<file path="src/rtl/demux_lb_1xn_buf.sv">
// 1-to-M demultiplexer with a single-word holding register per output lane.
// Words addressed beyond the last lane are accepted, dropped and counted.
module demux_lb_1xn_buf #(
   parameter int unsigned L = 16,
   parameter int unsigned N = 2,
   parameter int unsigned M = 4
) (
   input  logic           clk,
   input  logic           rst_n,
   input  logic           flush,
   input  logic           in_valid,
   output logic           in_ready,
   input  logic [N-1:0]   in_addr,
   input  logic [L-1:0]   in_data,
   output logic [M-1:0]   out_valid,
   input  logic [M-1:0]   out_ready,
   output logic [M*L-1:0] out_data,
   output logic           drop_pulse,
   output logic [7:0]     drop_cnt,
   output logic           busy
);
   localparam logic [N:0] NumLanes = (N+1)'(M);

   logic [M-1:0]        valid_q, valid_d;
   logic [M-1:0][L-1:0] data_q, data_d;
   logic                drop_q, drop_d;
   logic [7:0]          cnt_q, cnt_d;
   logic                flush_eff;
   logic                in_range;
   logic                lane_free;
   logic                accept;

   // Reset outranks flush, so in_ready during reset reflects empty lanes only
   assign flush_eff = flush & rst_n;
   assign in_range  = ({1'b0, in_addr} < NumLanes);

   always_comb begin
      lane_free = 1'b0;
      for (int i = 0; i < M; i++) begin
         if (in_addr == N'(i)) begin
            lane_free = ~valid_q[i] | out_ready[i];
         end
      end
   end

   assign in_ready = ~flush_eff & (~in_range | lane_free);
   assign accept   = in_valid & in_ready;

   always_comb begin
      valid_d = valid_q;
      data_d  = data_q;
      for (int i = 0; i < M; i++) begin
         if (valid_q[i] && out_ready[i]) begin
            valid_d[i] = 1'b0;
         end
         // A load after a drain in the same cycle keeps the lane full
         if (accept && in_range && (in_addr == N'(i))) begin
            valid_d[i] = 1'b1;
            data_d[i]  = in_data;
         end
      end
      if (flush) begin
         valid_d = '0;
      end
   end

   assign drop_d = accept & ~in_range;
   assign cnt_d  = (drop_d && (cnt_q != 8'hFF)) ? cnt_q + 8'd1 : cnt_q;

   always_ff @(posedge clk or negedge rst_n) begin
      if (!rst_n) begin
         valid_q <= '0;
         data_q  <= '0;
         drop_q  <= 1'b0;
         cnt_q   <= 8'd0;
      end else begin
         valid_q <= valid_d;
         data_q  <= data_d;
         drop_q  <= drop_d;
         cnt_q   <= cnt_d;
      end
   end

   assign out_valid  = valid_q;
   assign out_data   = data_q;
   assign drop_pulse = drop_q;
   assign drop_cnt   = cnt_q;
   assign busy       = |valid_q;

endmodule

</file>
<file path="config.mk">
export PLATFORM = asap7
export DESIGN_NAME = demux_lb_1xn_buf
export DESIGN_NICKNAME = d
export VERILOG_FILES = /design/src/rtl/demux_lb_1xn_buf.sv
export SDC_FILE = /design/constraint.sdc
export NUM_CORES = 1
export LEC_CHECK = 0
export ABC_CLOCK_PERIOD_IN_PS = 220
export BUFFER_PORTS_ARGS = -buffer_cell BUFx2_ASAP7_75t_R
export CAP_MARGIN = 20
export CELL_PAD_IN_SITES_DETAIL_PLACEMENT = 0
export CELL_PAD_IN_SITES_GLOBAL_PLACEMENT = 2
export CORE_ASPECT_RATIO = 1.5
export CORE_MARGIN = 1.5
export CORE_UTILIZATION = 34
export CORNER = BC
export CTS_CLUSTER_SIZE = 10
export DETAILED_ROUTE_END_ITERATION = 12
export GPL_TIMING_DRIVEN = 0
export PLACE_DENSITY = 0.89
export SYNTH_ARGS = -nofsm -noshare
export SYNTH_HDL_FRONTEND = slang
export SYNTH_SLANG_ARGS = --single-unit
</file>
<file path="constraint.sdc">
# times in ps, capacitances in fF
create_clock -name clk -period 220 [get_ports clk]
set_input_delay 0 -clock clk [delete_from_list [all_inputs] [get_ports clk]]
set_output_delay 0 -clock clk [all_outputs]
set_load 2 [all_outputs]
</file>
==> run summary, run 1 <==
Clock power frac -> 0.240
Post-synthesis cell area -> 45.8 um^2
Detailed Route WL -> 1.22 mm
Setup WS pre-CTS -> -35.2 ps
Starting Density -> 0.345
Hold/Removal Path Class -> primary input to async pin
Min Clock Period, post-route -> 211 ps
Synthesized flop and latch total -> 68
Share of layout cells above drive strength 1 -> 0.457
GRT overflow -> 0
Yosys cell types -> 28
Busiest layer in global routing -> M3
Die area -> 215 um^2
Crit end category -> output port
Die W -> 12.5 um
Final hold vios -> 0
Max-slew headroom -> 0.655
Top FF cell, synth -> DFFASRHQNx1
Internal reg-to-reg setup slack -> 21 ps
Commonest non-fill, non-tap cell in the layout -> BUFx2
Pwr dens -> 19900 mW/mm^2
Status -> finished, final reports clean
Layout Nets -> 597
Syn avg cell area -> 0.144 um^2
Vias in the first global route -> 3512
Final Power -> 0.00132 W
Routability congestion estimate -> 0.508
CTS buffer count -> 9
RSZ-0062 raised after global routing -> false
WP data required -> 220 ps
Post-DP HPWL -> 874 um
N_diodes -> 0
Worst-Margin Slew -> 110 ps
Via-to-Cell Ratio -> 5.34
Clock transition at path regs -> 15 ps
Largest net degree at the start of global routing -> 70
Startpoint types -> flip-flop
I/O Pins -> 105
Combinational power share -> 0.350
NetSw -> 0.000428 W
Core area -> 133 um^2
First drt pass iteration count -> 4
Routed len/inst -> 1.80 um
Yosys top cell area share -> 0.563
M3 GRT Util -> 0.153
FFs w/ async S/R, synth -> 1.00
Ranking of synthesized cells by area -> DFFASRHQNx1 (56%), AO21x1 (10%), INVx1 (6.8%)
Final worst setup slack -> 8.98 ps
Register share of total power -> 0.410
Total number of vias -> 3630
Worst Reg-to-Reg Cells -> 7
Setup Viol. Count Final -> 0
Crit Path Class -> flip-flop to output port
Fmax -> 4740 MHz
Detail Route Antenna Nets -> 0
R2R Path End -> out_data[41]$_DFFE_PN0P_
Total GRT Usage -> 0.0703
CTS H-Tree Depth -> 3
M2 Track Usage GR -> 0.137
# DRC -> 0
Leakage power -> 30.4 nW
Synth area leader -> DFFASRHQNx1
Tcrit/Tclk final -> 0.959
Bufs on Longest Clock Path -> 2
Fin. max-slew vios -> 0
Worst R2R Start -> out_valid[2]$_DFFE_PN0P_
Post-synthesis sequential area ratio -> 0.563
Global-route wire length before repair -> 1.84 mm
Fill cells -> 782
Cells after synthesis -> 317
Die Y -> 17.2 um
CTS sink count -> 68
Root Driver -> BUFx4
FF/Latch Area -> 25.8 um^2
Row cnt -> 52
Worst skew pair latency -> 45 ps
Maximum VDD drop -> 5.10 mV
M4 GRT Util -> 0.0243
Yosys Warn Count -> 1
Initial DRC Count -> 72
Area Growth Syn to Fin -> 44.7%
Area occupied by multi-input gates -> 14.5 um^2
CTS tree -> built
Most frequent cells in the layout -> BUFx2 (175), INVx1 (71), DFFASRHQNx1 (68), TIEHIx1 (68), AO21x1 (54)
Clk_skew -> 1.83 ps
Arrival time worst endpoint -> 211 ps
Max_cap viols -> 0
Sw frac -> 0.325
Crit path max fanout -> 10
Port buffer count -> 94
Int Power -> 0.000889 W
[metrics by stage]
stage                     instances  hold slack (ps)  area, um^2   util  setup TNS [ps]
final                           680             1.59        66.3  0.500               0
after global routing            680            0.746        66.3  0.500               0
after CTS                       672            0.995        65.4  0.493               0
after detailed placement        590             13.2        59.0  0.444           -1526
after global placement          590             13.1        59.0  0.444           -1441
after floorplan                 392            -16.9        49.1      -               0
[layout make-up]
type	count	share of cell area
multi-input combinational	151	0.219
clock inverter	1	0.00110
timing repair buffer	168	0.190
buffer	23	0.0328
tie	77	0.0508
clock buffer	15	0.0229
sequential	68	0.389
inverter	73	0.0488
tap	104	0.0458
[critical path, stage by stage (launching register included)]
cell,delay [ps]
DFFASRHQNx1,44
OR3x1,22
AO221x1,25
BUFx6f,15
BUFx6f,15
OA211x2,26
BUFx2,16
[cell usage after synthesis (2+ instances only)]
| library cell | instances |
|---|---|
| AND2x2 | 33 |
| AND3x1 | 16 |
| AND4x1 | 2 |
| AO21x1 | 54 |
| AO21x2 | 10 |
| AOI21x1 | 18 |
| BUFx2 | 9 |
| BUFx3 | 7 |
| BUFx4f | 4 |
| BUFx6f | 3 |
| DFFASRHQNx1 | 68 |
| INVx1 | 71 |
| NAND2x2 | 2 |
| NOR2x1 | 3 |
| OA21x2 | 3 |
| OR2x2 | 2 |
[registers in the layout, indices dropped and copies added, names as in the netlist]
register,flops
out_data,64
out_valid,4
[layer usage]
layer	part of all wire	routed length (um)
M7	0	0
M6	0	0
M5	0.041	50
M4	0.080	98
M3	0.54	657
M2	0.34	417
[power groups by stage]
stage,clock network [W],logic [W],registers [W]
2_1_floorplan,0,0.000255,0.000546
3_3_place_gp,0,0.000412,0.000551
3_5_place_dp,0,0.000414,0.000552
4_1_cts,0.000318,0.000460,0.000542
5_1_grt,0.000333,0.000487,0.000545
6_report,0.000316,0.000461,0.000540
[how the worst max path moves through the flow]
stage / from / to / slack (ps)
after global placement: rst_n / out_data[29]$_DFFE_PN0P_ / -34
after floorplan: out_valid[1]$_DFFE_PN0P_ / out_data[22]$_DFFE_PN0P_ / 49
after global routing: out_valid[1]$_DFFE_PN0P_ / in_ready / 1
after CTS: out_valid[1]$_DFFE_PN0P_ / in_ready / 3
final: out_valid[1]$_DFFE_PN0P_ / in_ready / 9
after detailed placement: rst_n / out_data[27]$_DFFE_PN0P_ / -35
[repair_timing]
| item | CTS | global route |
|---|---|---|
| hold endpoints to repair | 68 | 32 |
| setup endpoints to repair | 1 | 1 |
| setup buffers | 3 | 3 |
| hold buffers | 63 | 4 |
| resized for setup | 0 | 0 |
[cells by family (layout without fill, tap and decap cells)]
group,Yosys count,count (layout),synth area share
and+or+nand+nor,64,64,0.133
DFF,68,68,0.563
buffers and inverters,96,280,0.118
other,2,77,0.00191
AOI/OAI and AO/OA,87,87,0.184
(Power assumes the default switching activity.)
==> run 2, diff against run 1 <==
- PLACE_DENSITY: 0.89 -> unset
- PLACE_DENSITY_LB_ADDON: unset -> 0.1
==> run summary, run 2 (synthesized netlist as in run 1, its figures left out) <==
Largest net degree at the start of global routing -> 70 (unchanged)
Min Clock Period, post-route -> 213 ps (+2.18 ps)
Clock transition at path regs -> 16 ps (about the same)
Vias in the first global route -> 3578 (+1.9%)
Post-CTS Resized -> 0 (unchanged)
Die area -> 215 um^2 (unchanged)
Startpoint types -> flip-flop
Die W -> 12.5 um (unchanged)
Total number of vias -> 3562 (-1.9%)
Final hold vios -> 2 (+2)
Post-route cell area -> 66.5 um^2 (+0.40%)
# DRC -> 0 (unchanged)
GRT overflow -> 0 (unchanged)
Port buffer count -> 94 (unchanged)
CTS H-Tree Depth -> 3 (unchanged)
CTS sink count -> 68 (unchanged)
Share of layout cells above drive strength 1 -> 0.456 (-0.000945)
Die Y -> 17.2 um (unchanged)
I/O Pins -> 105 (unchanged)
Initial DRC Count -> 145 (+100%)
Leakage power -> 30.7 nW (+0.94%)
Worst R2R Start -> out_valid[1]$_DFFE_PN0P_
Crit end category -> output port
Hold/Removal Path Class -> primary input to async pin
Internal reg-to-reg setup slack -> 21 ps (about the same)
Arrival time worst endpoint -> 213 ps (+2 ps)
Row cnt -> 52 (unchanged)
Clk_skew -> 2.72 ps (+0.893 ps)
Starting Density -> 0.345 (unchanged)
Detailed Route WL -> 1.21 mm (-1.4%)
Pwr dens -> 20400 mW/mm^2 (+2.5%)
DR WL M4 -> 86 um (-12%)
DR top layer -> M5
Worst Reg-to-Reg Cells -> 7 (unchanged)
Most frequent cells in the layout -> BUFx2 (174), INVx1 (71), DFFASRHQNx1 (68), TIEHIx1 (68), AO21x1 (54)
Crit path max fanout -> 10 (unchanged)
Max reg flops -> 64 (unchanged)
Wire length on M3 -> 631 um (-4.0%)
Worst-Margin Slew -> 105 ps (-5.25 ps)
Final Power -> 0.00136 W (+2.9%)
Commonest non-fill, non-tap cell in the layout -> BUFx2
Layout Nets -> 597 (unchanged)
Max-slew headroom -> 0.671 (+0.0164)
Area Growth Syn to Fin -> 45.3%
Via-to-Cell Ratio -> 5.25 (-1.7%)
First drt pass iteration count -> 3 (-1)
Root Driver -> BUFx4
R2R Path End -> out_data[27]$_DFFE_PN0P_
Max_cap viols -> 0 (unchanged)
Bufs on Longest Clock Path -> 2 (unchanged)
Core area -> 133 um^2 (unchanged)
Routed len/inst -> 1.78 um (-1.2%)
Hold WS -> -2.09 ps (-3.69 ps)
Maximum VDD drop -> 4.76 mV (-6.7%)
Crit Path Class -> flip-flop to output port
Total GRT Usage -> 0.0704 (+0.000164)
Tcrit/Tclk final -> 0.969 (+0.00993)
Cell Area, Placed -> 59.0 um^2 (unchanged)
Failing checks -> hold timing
N_diodes -> 0 (unchanged)
Setup Viol. Count Final -> 0 (unchanged)
Status -> complete, but fails checks
RSZ-0062 raised after global routing -> false
Placed Instances -> 590 (unchanged)
Worst skew pair latency -> 46 ps (about the same)
Fill cells -> 793 (+1.4%)
Detail Route Antenna Nets -> 0 (unchanged)
Routability congestion estimate -> 0.506 (-0.43%)
CTS tree -> built
CTS buffer count -> 9 (unchanged)
Fmax -> 4690 MHz (-1.0%)
Fin. max-slew vios -> 0 (unchanged)
Post-Layout Cell Count -> 679 (-0.15%)
Post-DP HPWL -> 854 um (-2.3%)
Wire length on M2 -> 432 um (+3.6%)
WP data required -> 220 ps (about the same)
Global-route wire length before repair -> 1.85 mm (+0.54%)
[run 2: routing by layer]
| layer | vias to the layer above | track usage |
|---|---|---|
| M7 | - | 0 |
| M6 | 0 | 0 |
| M5 | 0 | 0.0269 |
| M4 | 63 | 0.0257 |
| M3 | 178 | 0.152 |
| M2 | 1918 | 0.137 |
| M1 | 1403 | - |
[run 2: layout make-up]
type                    count  area (um^2)  share of cell area
flip-flops and latches     68         25.8               0.387
clock buffers              15         1.88              0.0283
repair buffers            168         12.6               0.189
tie cells                  77         3.37              0.0506
inverters                  73         3.24              0.0486
multi-input cells         151         14.5               0.218
plain buffers              23         2.17              0.0326
well taps                 104         3.03              0.0456
[run 2: timing repair]
action                     in CTS  in global routing
setup endpoints to repair       1                  0
hold endpoints to repair       68                 31
setup buffers                   4                  0
hold buffers                   65                  4
[run 2: worst max-delay path by stage]
stage	end	startpoint	cells past startpoint
floorplan	out_data[22]$_DFFE_PN0P_	out_valid[1]$_DFFE_PN0P_	6
global placement	out_data[28]$_DFFE_PN0P_	rst_n	7
detailed placement	out_data[27]$_DFFE_PN0P_	rst_n	7
CTS	out_valid[3]$_DFFE_PN0P_	rst_n	7
global route	in_ready	out_valid[1]$_DFFE_PN0P_	6
finish	in_ready	out_valid[1]$_DFFE_PN0P_	6
[run 2: report_power, final]
group / switching [W] / internal [W] / total [W]
Clock: 0.000158 / 0.000210 / 0.000369
Sequential: 0.0000389 / 0.000501 / 0.000540
Combinational: 0.000226 / 0.000221 / 0.000447
Total: 0.000423 / 0.000932 / 0.00136
[run 2: metrics by stage]
stage | hold WS (ps) | util | setup WS, ps | setup TNS, ps
floorplan | -16.9 | - | 49.4 | 0
global placement | 13.4 | 0.444 | -40.2 | -1701
detailed placement | 13.7 | 0.444 | -41.5 | -1773
CTS | 1.19 | 0.497 | 2.07 | 0
global route | 0.624 | 0.502 | 0.754 | 0
finish | -2.09 | 0.502 | 6.80 | 0
[run 2: worst max-delay path, cell delays in order, from the launching register on]
cell and delay (ps):
DFFASRHQNx1 45, OR3x1 22, AO221x1 26, BUFx6f 15, BUFx6f 14, OA211x2 27, BUFx2 16
==> run 3, diff against run 2 <==
- CELL_PAD_IN_SITES_DETAIL_PLACEMENT: 0 -> 2
==> run summary, run 3 (synthesized netlist as in run 1, its figures left out) <==
Largest net degree at the start of global routing -> 70 (unchanged)
Core area -> 133 um^2 (unchanged)
Clock transition at path regs -> 17 ps (about the same)
Crit end category -> output port
Area Growth Syn to Fin -> 45.7%
WP data required -> 220 ps (about the same)
Pwr dens -> 20500 mW/mm^2 (+0.65%)
CTS tree -> built
I/O Pins -> 105 (unchanged)
Vias in the first global route -> 3852 (+7.7%)
Worst-Margin Slew -> 125 ps (+19.4 ps)
Via-to-Cell Ratio -> 5.44 (+3.7%)
Fin. max-slew vios -> 0 (unchanged)
Post-DP HPWL -> 953 um (+12%)
Port buffer count -> 94 (unchanged)
First drt pass iteration count -> 3 (unchanged)
Startpoint types -> flip-flop
Crit Path Class -> flip-flop to output port
Detailed Route WL -> 1.40 mm (+16%)
N_diodes -> 0 (unchanged)
Total GRT Usage -> 0.0795 (+0.00911)
Layout Nets -> 600 (+0.50%)
Routability congestion estimate -> 0.506 (unchanged)
Die area -> 215 um^2 (unchanged)
CTS buffer count -> 9 (unchanged)
Max reg flops -> 64 (unchanged)
GRT overflow -> 0 (unchanged)
Share of layout cells above drive strength 1 -> 0.459 (+0.00376)
Fmax -> 4810 MHz (+2.5%)
Max_cap viols -> 0 (unchanged)
Initial DRC Count -> 72 (-50%)
Clk_skew -> 3.02 ps (+0.298 ps)
Global-route wire length before repair -> 2.10 mm (+14%)
Root Driver -> BUFx4
Post-CTS Resized -> 0 (unchanged)
Starting Density -> 0.345 (unchanged)
Worst skew pair latency -> 46 ps (about the same)
Most frequent cells in the layout -> BUFx2 (176), INVx1 (71), DFFASRHQNx1 (68), TIEHIx1 (68), AO21x1 (54)
Commonest non-fill, non-tap cell in the layout -> BUFx2
Total number of vias -> 3715 (+4.3%)
Max-slew headroom -> 0.611 (-0.0606)
Maximum VDD drop -> 4.93 mV (+3.7%)
# DRC -> 0 (unchanged)
Post-layout util -> 0.503 (+0.00154)
Row cnt -> 52 (unchanged)
RSZ-0062 raised after global routing -> false
Detail Route Antenna Nets -> 0 (unchanged)
Die Y -> 17.2 um (unchanged)
Fill cells -> 992 (+25%)
Post-route cell area -> 66.7 um^2 (+0.31%)
Leakage power -> 30.8 nW (+0.35%)
CTS H-Tree Depth -> 3 (unchanged)
CTS sink count -> 68 (unchanged)
Arrival time worst endpoint -> 208 ps (-5 ps)
Crit path max fanout -> 10 (unchanged)
Status -> finished, final reports clean
Cell Area, Placed -> 59.0 um^2 (unchanged)
Setup Viol. Count Final -> 0 (unchanged)
Bufs on Longest Clock Path -> 2 (unchanged)
Die W -> 12.5 um (unchanged)
Hold/Removal Path Class -> primary input to flip-flop
Final hold vios -> 0 (-2)
Tcrit/Tclk final -> 0.946 (-0.0233)
Min Clock Period, post-route -> 208 ps (-5.14 ps)
Routed len/inst -> 2.04 um (+15%)
[run 3: cell types whose count changed in the layout (fill, tap and decap cells not counted), sizes merged]
cell and delta:
BUF +2, INV +2
[run 3: stage by stage]
stage                     instances  setup WS, ps  hold WS (ps)  TNS (ps)  power (W)
after global placement          590         -40.2          13.4     -1701   0.000962
after CTS                       676          2.63         0.931         0    0.00137
final                           683          11.9          1.74         0    0.00137
after floorplan                 392          49.4         -16.9         0   0.000801
after detailed placement        590         -42.5          13.2     -1910   0.000970
after global routing            683          4.83         0.595         0    0.00142
[run 3: worst max-delay path, cell delays in order, from the launching register on]
cell and delay (ps):
DFFASRHQNx1 46, OR3x1 23, AO221x1 29, BUFx6f 19, OA211x2 27, BUFx2 16
[run 3: power breakdown]
| part | total, W | switching [W] | internal (W) |
|---|---|---|---|
| combinational | 0.000454 | 0.000233 | 0.000220 |
| clock | 0.000374 | 0.000173 | 0.000200 |
| sequential | 0.000541 | 0.0000407 | 0.000500 |
[run 3: worst paths after layout]
check / slack (ps) / cells past startpoint / to / start
setup / recovery: 12 / 5 / in_ready / out_valid[1]$_DFFE_PN0P_
hold / removal: 2 / 4 / out_data[0]$_DFFE_PN0P_ / in_valid
setup reg to reg: 21 / 7 / out_data[37]$_DFFE_PN0P_ / out_valid[2]$_DFFE_PN0P_
hold reg to reg: 48 / 2 / out_data[51]$_DFFE_PN0P_ / out_data[51]$_DFFE_PN0P_
max in group asynchronous: 145 / 6 / out_data[10]$_DFFE_PN0P_ / rst_n
min in group asynchronous: 10 / 6 / out_data[51]$_DFFE_PN0P_ / rst_n
[run 3: area by class of cell]
type | instances | area, um^2 | area share
tap | 104 | 3.03 | 0.0454
multi-input combinational | 151 | 14.5 | 0.218
sequential | 68 | 25.8 | 0.386
clock inverter | 2 | 0.175 | 0.00262
inverter | 73 | 3.24 | 0.0485
tie | 77 | 3.37 | 0.0505
buffer | 22 | 2.03 | 0.0304
timing repair buffer | 172 | 12.9 | 0.193
clock buffer | 14 | 1.75 | 0.0262
[run 3: repair_timing]
action | 4_1_cts | 5_1_grt
hold endpoints to repair | 68 | 37
hold buffers | 66 | 6
setup buffers | 4 | 1
pin swaps | 0 | 1
endpoints found under the setup margin | 1 | 1
[run 3: layer usage]
layer	global-route usage	vias up	routed length [um]
M7	0	-	0
M6	0	0	0
M5	0.0258	0	51
M4	0.0298	71	112
M3	0.179	181	767
M2	0.149	2053	464
M1	-	1410	-
